===== config.mk =====
export PLATFORM = asap7
export DESIGN_NAME = psum_drain
export DESIGN_NICKNAME = d
export VERILOG_FILES = /design/src/rtl/psum_drain.sv
export SDC_FILE = /design/constraint.sdc
export NUM_CORES = 1
export LEC_CHECK = 0
export ABC_AREA = 1
export BUFFER_PORTS_ARGS = -buffer_cell BUFx2_ASAP7_75t_R
export CAP_MARGIN = 15
export CORE_AREA = 1 1 18.4 27.2
export CORNER = BC
export DETAILED_ROUTE_END_ITERATION = 16
export DIE_AREA = 0 0 19.4 28.2
export GPL_ROUTABILITY_DRIVEN = 0
export PLACE_DENSITY = 0.67
export SYNTH_ARGS = -nofsm -noshare
export SYNTH_HDL_FRONTEND = slang
export SYNTH_SLANG_ARGS = --single-unit

===== constraint.sdc =====
# times in ps, capacitances in fF
create_clock -name clk -period 880 [get_ports clk]
set_clock_uncertainty 5 [all_clocks]
set_input_delay 264 -clock clk [delete_from_list [all_inputs] [get_ports clk]]
set_output_delay 264 -clock clk [all_outputs]
set_load 2 [all_outputs]

===== src/rtl/psum_drain.sv =====
// psum_drain: captures one LANES-wide partial-sum vector and streams it out one lane per cycle (optional ReLU via PSUM_RELU_EN); ports clk/rst, in_valid/in_ready/in_data, out_valid/out_ready/out_data/out_idx/out_last, busy, vec_cnt
module psum_drain #(
  parameter int DW    = 20,
  parameter int LANES = 10,
  parameter int IDX_W = 4
) (
  input  logic                  clk,
  input  logic                  rst,
  input  logic                  in_valid,
  output logic                  in_ready,
  input  logic [LANES*DW-1:0]   in_data,
  output logic                  out_valid,
  input  logic                  out_ready,
  output logic [DW-1:0]         out_data,
  output logic [IDX_W-1:0]      out_idx,
  output logic                  out_last,
  output logic                  busy,
  output logic [15:0]           vec_cnt
);
  typedef enum logic {IDLE, DRAIN} state_t;
  localparam logic [IDX_W-1:0] LAST = IDX_W'(LANES - 1);
  state_t                   state_q, state_d;
  logic [IDX_W-1:0]         ptr_q, ptr_d;
  logic [LANES-1:0][DW-1:0] buf_q, buf_d;
  logic [15:0]              vec_cnt_q, vec_cnt_d;
  logic [DW-1:0]            out_data_q, out_data_d, lane;
  logic [IDX_W-1:0]         out_idx_q;
  logic                     out_last_q;
  logic                     out_fire, last_fire, in_fire;
  assign out_fire  = (state_q == DRAIN) & out_ready;
  assign last_fire = out_fire & (ptr_q == LAST);
  // the last-lane handshake frees the buffer in the same cycle, so the next vector loads without a bubble
  assign in_ready  = (state_q == IDLE) | last_fire;
  assign in_fire   = in_valid & in_ready;
  always_ff @(posedge clk or posedge rst) begin
    if (rst) begin
      state_q    <= IDLE;
      ptr_q      <= '0;
      buf_q      <= '0;
      vec_cnt_q  <= '0;
      out_data_q <= '0;
      out_idx_q  <= '0;
      out_last_q <= 1'b0;
    end else begin
      state_q    <= state_d;
      ptr_q      <= ptr_d;
      buf_q      <= buf_d;
      vec_cnt_q  <= vec_cnt_d;
      out_data_q <= out_data_d;
      out_idx_q  <= ptr_d;
      out_last_q <= (ptr_d == LAST);
    end
  end
  always_comb begin
    state_d   = in_fire ? DRAIN : last_fire ? IDLE : state_q;
    ptr_d     = (in_fire | last_fire) ? '0 : out_fire ? ptr_q + IDX_W'(1) : ptr_q;
    buf_d     = in_fire ? in_data : buf_q;
    vec_cnt_d = last_fire ? vec_cnt_q + 16'd1 : vec_cnt_q;
  end
  // output registers are loaded from next-state values so they line up with ptr
  always_comb begin
    lane = buf_d[ptr_d];
`ifdef PSUM_RELU_EN
    out_data_d = lane[DW-1] ? '0 : lane;
`else
    out_data_d = lane;
`endif
  end
  assign out_valid = (state_q == DRAIN);
  assign busy      = (state_q == DRAIN);
  assign out_data  = out_data_q;
  assign out_idx   = out_idx_q;
  assign out_last  = out_last_q;
  assign vec_cnt   = vec_cnt_q;
endmodule


==> results of run 1 <==
==> worst reg2reg max path, delay by kind of cell, from the launching register on <==
| kind | cells | stage delay [ps] |
|---|---|---|
| flops | 1 | 59 |
| buf+inv | 2 | 120 |
| simple gates | 4 | 238 |
| compound gates | 4 | 69 |
==> report_power, final <==
group          switching [mW]  total (mW)  leakage (nW)  internal [mW]
Sequential             0.0886       0.797          28.4          0.708
Combinational           0.837        1.40          77.1          0.562
Clock                   0.153       0.314          5.23          0.161
Total                    1.08        2.51           111           1.43
==> layout by cell type, fill, tap and decap left out, drive strengths merged <==
master and instances:
BUF 284, OAI21 243, DFFASRHQN 242, TIEHI 242
NAND2 173, NOR2 132, AO21 102, INV 95
AND3 66, AND2 63, AOI21 63, NAND3 23
OA21 21, OR2 20, AOI211 18, XOR2 15
NOR3 2, OR4 1, AND4 1, AND5 1
CKINVDC 1
==> per-layer routing <==
| layer | track usage, % | wire length (um) | part of all wire, % |
|---|---|---|---|
| M7 | 0 | 0 | 0 |
| M6 | 0 | 0 | 0 |
| M5 | 2.87 | 194 | 3.7 |
| M4 | 2.65 | 538 | 10 |
| M3 | 21.8 | 2450 | 47 |
| M2 | 28.4 | 1990 | 38 |
==> registers in the layout, summed over array words and instances (netlist names) <==
signal,cells
out_idx,4
busy,1
out_data,20
out_last,1
vec_cnt,16
buf_q,200
==> cells by family (layout without fill, tap and decap cells) <==
logic type	after synthesis	after routing
other	1	242
XOR/XNOR	15	15
buffers and inverters	192	380
AND/OR/NAND/NOR	482	482
flip-flops	242	242
AO/OA/AOI/OAI	447	447
==> through the flow <==
| stage | power [mW] | cells | instance area (um2) | hold slack (ps) | setup WS [ps] |
|---|---|---|---|---|---|
| after detailed placement | 2.21 | 1976 | 229 | 31.9 | 175 |
| after CTS | 2.52 | 1999 | 234 | 32.3 | 211 |
| after floorplan | 1.97 | 1620 | 211 | 30.8 | 151 |
| after global placement | 2.19 | 1976 | 229 | 31.8 | 181 |
| after global routing | 2.59 | 2000 | 235 | 32.9 | 186 |
| final | 2.51 | 2000 | 235 | 32.1 | 175 |
==> worst paths after layout <==
path	end	startpoint	depth (start not counted)	slack [ps]
worst max-delay path	in_ready	out_ready	5	175
worst min-delay path	buf_q[10]	buf_q[10]	1	32
worst max register to register	out_data[12]	busy	10	375
worst min register to register	buf_q[10]	buf_q[10]	1	32
max in group asynchronous	buf_q[51]	rst	3	513
min in group asynchronous	buf_q[148]	rst	2	208
==> area by class of cell <==
cell class,instances,area (um2)
Fill cell,2396,215
Sequential cell,242,91.7
Multi-Input combinational cell,944,96.8
Tie cell,242,10.6
Clock buffer,18,4.96
Clock inverter,5,0.656
Inverter,91,4.16
Tap cell,192,5.60
Timing Repair Buffer,266,20.3
==> results by group, run 1 <==
Synth
  • Compound-cell area share of the yosys netlist: 24.9%
  • Synth area leaders: DFFASRHQNx1, OAI21x1, NAND2x1
  • Synth async-reset ratio: between 90% and 100%
  • Synthesized area: around 200 um2
  • Synth Flop Type: DFFASRHQNx1
  • YS warnings: 1
  • Synth area leader: DFFASRHQNx1
  • Post-Synthesis Cells: 1,379
  • Count leader, synth: OAI21x1
  • Mean Syn Cell Area: ~0.15 um2
  • Fraction of synthesized cell area in xor and xnor cells: between 1 and 1.5%
  • Top post-synthesis cells by count: OAI21x1, DFFASRHQNx1, NAND2x1, NOR2x1, AO21x1
  • Distinct cells, synth: 29
  • Register area share after synthesis: 45.7%
  • Adder-Cell Fraction of Synth Area: 0%
  • Flops & latches, synth: 242
  • Largest family of logic cells by synthesized area: compound AO/OA/AOI/OAI gates
  • Yosys top cell area share: between 40% and 50%
  • Post-synthesis simple-gate area fraction: between 20 and 25%

Placement
  • Detail Placement HPWL: roughly 3800 um
  • Buffers added on ports: 247

Power and ir drop
  • Power Density: about 11,000 nW/um2
  • Peak VDD IR: 0.00257 V
  • Leak pwr: about 110 nW

Timing
  • Final setup TNS: 0 ps
  • Fin. Hold Viols: 0
  • Fin crit share: between 80% and 90%
  • Min Tclk post-route: between 700 and 800 ps
  • Relative slew slack: 18.3%
  • Final setup viols: 0
  • Slew @ Worst Pin: 261 ps
  • RSZ-0062 raised after global routing: no
  • Slew Viols, Final: 0
  • Max Freq: about 1400 MHz

Drt
  • DRC: 0
  • Drt pass-1 iters: 4
  • ANT nets after route: 0
  • Via density: 7.10
  • Post-Route WL: 5180 um
  • Initial DRC Count: approximately 420
  • DR vias: roughly 14,000
  • WL/cell: about 2.6 um

Clock network
  • CTS tree: done
  • Setup Fix Bufs, Post-CTS: 0
  • # clock sinks: ~240
  • Clock Path Buffers: 3
  • Root buffer cell: BUFx8
  • Clk slew on worst S/H paths: ~14 ps
  • Post-cts resize count: 0
  • Clock latency on the worst-skew pair: roughly 65 ps
  • Cts bufs inserted: 14
  • Hold Buf Count CTS: 0
  • H-tree lvl count: 1

Floorplanning
  • Rows: 96
  • Io pins: 248
  • Core outline area: 449 um2
  • Vert. Die Dim: approximately 28 um
  • Die Area: between 500 and 600 um2
  • Initial core utilization: about 45%
  • Die X: about 19 um

Global routing
  • Overflow after GRT: 0
  • Number of global-route vias before repair: between 10,000 and 15,000
  • Pin count of the biggest net entering global routing: between 100 and 150
  • First-pass GRT wire length: around 8000 um
  • Total GRT Usage: 11.3%

Worst setup path
  • Critical path, cell by cell: BUFx2, NAND3x2, OAI21x1, BUFx6f, BUFx2
  • Worst path max stage delay: 43 ps
  • CP max-delay cell: BUFx2
  • Worst path most repeated cell: BUFx2
  • Count of buffer and inverter cells on the critical path: 3
  • Critical path's top delay family: buffers and inverters
  • Critical Path End Type: output port
  • CP required: just over 600 ps
  • CP Launch Type: primary input
  • CP Class: primary input to output port
  • Worst-path fanout max: 84
  • Critical Path AT: around 440 ps

Job
  • Max-cap viol count: 0

Cells and area
  • Area growth syn-to-layout: 17.0%
  • Post-layout net count: ~2,000
  • Final core occ: 52.3%
  • Layout cell share with drive strength beyond 1: 23.3%
  • Diodes inserted: 0

Run status
  • Outcome: completed

Worst hold path
  • Worst Hold Class: flip-flop to flip-flop
Note: power is estimated with default switching activity, not from simulation.
==> inputs of run 2 (changes only) <==
clock period = 660 ps   (was 880 ps; I/O delays follow)
==> run 2 against run 1 <==
Core utilization is 0.055 points higher. Cell count grew 0.35%. Die area unchanged.
==> results by group, run 2 (same netlist as run 1, synthesis figures left out) <==
Run status
  • Outcome: completed

Timing
  • Slew Viols, Final: 0
  • Final setup TNS: 0 ps
  • RSZ-0062 raised after global routing: no
  • Slew @ Worst Pin: between 200 and 250 ps
  • Fin crit share: 79.6%
  • Relative slew slack: roughly 32%
  • Max Freq: ~1900 MHz
  • Min Tclk post-route: around 530 ps
  • Final setup viols: 0
  • Fin. Hold Viols: 0

Global routing
  • Total GRT Usage: around 11%
  • Overflow after GRT: 0
  • Pin count of the biggest net entering global routing: between 70 and 80
  • First-pass GRT wire length: approximately 7700 um
  • Number of global-route vias before repair: 12,721

Floorplanning
  • Rows: 96
  • Die X: slightly below 20 um
  • Io pins: between 200 and 250
  • Core outline area: 449 um2
  • Initial core utilization: 44.7%
  • Die Area: approximately 550 um2
  • Vert. Die Dim: roughly 28 um

Worst setup path
  • R2r endpoint: out_data[16]
  • Critical path, cell by cell: BUFx2, NAND3x2, OAI21x1, BUFx2
  • CP Class: primary input to output port
  • Cell count of the worst reg-to-reg path: 9
  • Critical Path AT: 322 ps
  • Critical Path End Type: output port
  • CP required: between 400 and 500 ps
  • Worst path most repeated cell: BUFx2
  • CP Launch Type: primary input
  • Worst-path fanout max: 13
  • CP max-delay cell: OAI21x1
  • Worst path max stage delay: approximately 60 ps
  • Reg2Reg Setup Slack: approximately 260 ps
  • Critical R2R Launch: busy

Cells and area
  • Area growth syn-to-layout: 17.1%
  • Most common library cell in the layout ignoring fill and taps: BUFx2
  • Layout cell share with drive strength beyond 1: 23.6%
  • Max reg flops: 200
  • Post-layout net count: a little over 2,000
  • Diodes inserted: 0
  • Non-filler cells, final: between 2,000 and 2,500
  • Most frequent cells in the layout: BUFx2, OAI21x1, DFFASRHQNx1, TIEHIx1, NAND2x1
  • Reg with most FFs: buf_q

Drt
  • DRC: 0
  • Via density: 7.08
  • M3 routed wirelength: approximately 2500 um
  • Initial DRC Count: 396
  • Post-route M2 wirelength: 1960 um
  • M4 routed WL: 529 um
  • ANT nets after route: 0
  • WL/cell: roughly 2.6 um
  • DR vias: roughly 14,000
  • Post-Route WL: around 5000 um
  • Drt pass-1 iters: 4

Clock network
  • Cts bufs inserted: 14
  • CTS tree: done
  • Clk slew on worst S/H paths: 16 ps
  • # clock sinks: 242
  • Clock Path Buffers: 3
  • Clock latency on the worst-skew pair: ~66 ps
  • Post-cts resize count: 0
  • H-tree lvl count: 1
  • Setup Fix Bufs, Post-CTS: 0
  • Root buffer cell: BUFx8
  • Hold Buf Count CTS: 0

Worst hold path
  • Hold path depth: 1
  • Worst Hold End: buf_q[94]
  • Worst Hold Class: flip-flop to flip-flop
  • Worst min-delay path startpoint: buf_q[94]

Job
  • Max-cap viol count: 0

Placement
  • Post-Place Cells: between 1,500 and 2,000
  • Buffers added on ports: roughly 250
  • Detail Placement HPWL: 3910 um

Power and ir drop
  • Peak VDD IR: 0.00539 V
  • Leak pwr: 111 nW
  • Power Density: roughly 14,000 nW/um2
-- run 2: cell type report --
| class | instances | area [um2] |
|---|---|---|
| clock buffers | 16 | 4.61 |
| clock inverters | 8 | 0.816 |
| fillers | 2429 | 214 |
| inverters | 91 | 4.18 |
| multi-input cells | 944 | 96.8 |
| flip-flops and latches | 242 | 91.7 |
| well taps | 192 | 5.60 |
| tie cells | 242 | 10.6 |
| repair buffers | 272 | 20.7 |
-- run 2: critical path: cells and delay by family --
family | cells | cell delay (ps)
compound gates | 1 | 60
buf+inv | 2 | 47
simple gates | 1 | 12
-- run 2: how the worst max path moves through the flow --
stage,startpoint,to,cells after the start
6_report,out_ready,in_ready,4
5_1_grt,out_ready,in_ready,4
4_1_cts,out_ready,in_ready,4
3_5_place_dp,out_ready,out_data[9],11
3_3_place_gp,out_ready,out_data[9],11
2_1_floorplan,out_ready,in_ready,4
-- run 2: metal layers --
| metal | vias up | part of all wire (%) | global-route usage (%) |
|---|---|---|---|
| M7 | - | 0 | 0 |
| M6 | 0 | 0 | 0 |
| M5 | 0 | 3.3 | 2.51 |
| M4 | 135 | 10 | 3.17 |
| M3 | 914 | 48 | 22.2 |
| M2 | 8040 | 38 | 27.2 |
| M1 | 5126 | - | - |
-- run 2: report_power, final --
| part | total (mW) | leakage [nW] | switching [mW] | internal (mW) |
|---|---|---|---|---|
| clock | 0.417 | 5.25 | 0.211 | 0.206 |
| combinational | 1.86 | 77.6 | 1.12 | 0.737 |
| sequential | 1.06 | 28.4 | 0.121 | 0.943 |
| total | 3.34 | 111 | 1.45 | 1.89 |
-- run 2: per-stage QoR --
stage	utilization (%)	hold slack, ps	total power, mW	area (um2)	setup WS [ps]
after detailed placement	51.1	32.0	2.92	230	129
after CTS	52.3	32.1	3.32	235	138
after global routing	52.3	32.9	3.44	235	133
final	52.3	32.1	3.34	235	135
after floorplan	-	30.8	2.61	211	176
after global placement	51.1	31.6	2.90	230	130
==> inputs of run 3 (changes only) <==
PLACE_DENSITY = 0.69   (was 0.67)
clock period = 429 ps   (was 660 ps; I/O delays follow)
==> run 3 against run 2 <==
Global-route usage decreased by 0.17 points. Sequential cell count unchanged. First-iteration DRC count decreased by 20%. Die area unchanged. Core utilization increased by 0.89 points. Non-clock buffer count increased by 29. Routed wire length decreased by 1.7%. Worst setup slack got worse by 55 ps. Hold slack got worse by 0.18 ps. Count of clock-buffer cells in the layout increased by 4. Sequential power increased by 54%. Combinational power increased by 53%. Critical endpoint unchanged. Highest routed layer unchanged.
==> results by group, run 3 (same netlist as run 1, synthesis figures left out) <==
Worst setup path
  • CP Class: flip-flop to output port
  • CP required: 295 ps
  • Critical Path End Type: output port
  • Critical Path AT: approximately 220 ps
  • CP Launch Type: flip-flop
  • Worst-path fanout max: 5

Floorplanning
  • Die Area: roughly 550 um2
  • Io pins: around 250
  • Die X: around 19 um
  • Vert. Die Dim: around 28 um
  • Core outline area: roughly 450 um2
  • Rows: 96
  • Initial core utilization: between 40% and 50%

Clock network
  • Root buffer cell: BUFx8
  • Setup Fix Bufs, Post-CTS: 0
  • H-tree lvl count: 1
  • # clock sinks: about 240
  • CTS tree: done
  • Clock Path Buffers: 3
  • Post-cts resize count: 0
  • Clock latency on the worst-skew pair: 65 ps
  • Clk slew on worst S/H paths: about 16 ps
  • Cts bufs inserted: 14
  • Hold Buf Count CTS: 0

Timing
  • Final WS setup: roughly 80 ps
  • Fin. Hold Viols: 0
  • Fin crit share: roughly four fifths
  • Relative slew slack: roughly 29%
  • Min Tclk post-route: around 350 ps
  • Slew @ Worst Pin: about 230 ps
  • Max Freq: 2860 MHz
  • Final setup viols: 0
  • Final setup TNS: 0 ps
  • RSZ-0062 raised after global routing: no
  • Slew Viols, Final: 0
  • Hold WS: around 32 ps

Global routing
  • Overflow after GRT: 0
  • Number of global-route vias before repair: between 10,000 and 15,000
  • Pin count of the biggest net entering global routing: around 100
  • First-pass GRT wire length: 7600 um
  • Total GRT Usage: 11.0%

Drt
  • WL/cell: 2.48 um
  • Via density: 6.96
  • Drt pass-1 iters: 4
  • DR vias: 14,155
  • DRC: 0
  • M3 routed wirelength: 2500 um
  • Post-route M2 wirelength: 1900 um
  • ANT nets after route: 0
  • Post-Route WL: 5050 um
  • M4 routed WL: around 500 um
  • Initial DRC Count: approximately 320

Power and ir drop
  • Net Sw Frac: a little over two fifths
  • Sequential power share: 31.8%
  • Clock power share: between 10 and 15%
  • Peak VDD IR: ~0.0064 V
  • Leak pwr: 115 nW
  • P_int: between 2 and 3 mW
  • P_sw: approximately 2.2 mW
  • Combinational fraction of design power: a little under three fifths
  • Power Density: between 20,000 and 25,000 nW/um2

Run status
  • Outcome: completed

Cells and area
  • Layout cell share with drive strength beyond 1: about a quarter
  • Most common library cell in the layout ignoring fill and taps: BUFx2
  • Non-filler cells, final: approximately 2,000
  • Diodes inserted: 0
  • Post-layout net count: 2,040
  • Area growth syn-to-layout: 19.1%
  • Max reg flops: 200
  • Reg with most FFs: buf_q
  • Most frequent cells in the layout: BUFx2, OAI21x1, DFFASRHQNx1, TIEHIx1, NAND2x1

Job
  • Max-cap viol count: 0

Placement
  • Buffers added on ports: 247
  • Detail Placement HPWL: 3880 um
  • Pre-CTS setup slack: between 40 and 50 ps
  • Post-Place Cells: between 2,000 and 2,500

Worst hold path
  • Worst Hold Class: flip-flop to flip-flop
## run 3: cell types whose count changed in the layout (fill, tap and decap cells not counted), moves of 2 or more
cell / change
BUFx8: +2
INVx3: -3
INVx5: -4
INVx4: +2
BUFx3: +18
BUFx6f: +9
## run 3: routing by layer
layer | vias up | global-route usage, % | part of all wire, %
M1 | 5183 | - | -
M2 | 7971 | 26.5 | 38
M3 | 871 | 22.4 | 49
M5 | 0 | 2.36 | 3.1
M7 | - | 0 | 0
M6 | 0 | 0 | 0
M4 | 130 | 2.74 | 9.9
## run 3: worst max-delay path, stage by stage, from the launching register on
cell and delay, ps:
DFFASRHQNx1 62, NAND3x1 34, OAI21x1 25, BUFx2 25
## run 3: worst paths after layout
kind	from	end	slack [ps]	depth (start not counted)
max in group asynchronous	rst	buf_q[13]	212	4
min in group asynchronous	rst	buf_q[147]	65	2
worst min-delay path	buf_q[80]	buf_q[80]	32	1
worst max-delay path	out_idx[2]	in_ready	80	3
worst max register to register	out_idx[2]	out_data[16]	102	10
worst min register to register	buf_q[80]	buf_q[80]	32	1
## run 3: power by group through the flow
stage	clock (mW)	combinational [mW]	sequential, mW
2_1_floorplan	0	2.38	1.64
5_1_grt	0.680	2.97	1.65
3_3_place_gp	0	2.82	1.65
3_5_place_dp	0	2.84	1.66
4_1_cts	0.660	2.85	1.64
6_report	0.652	2.85	1.63
## run 3: stage by stage
stage	power (mW)	cell area (um2)	utilization, %
after floorplan	4.02	211	-
after global placement	4.47	233	51.8
after detailed placement	4.50	233	51.8
after CTS	5.14	239	53.1
after global routing	5.31	239	53.2
final	5.14	239	53.2
## run 3: cell type report
class,instances,area [um2]
timing repair buffer,301,24.4
tap,192,5.60
clock inverter,3,0.496
clock buffer,20,5.26
inverter,91,4.18
fill,2356,210
tie,242,10.6
sequential,242,91.7
multi-input combinational,944,96.8
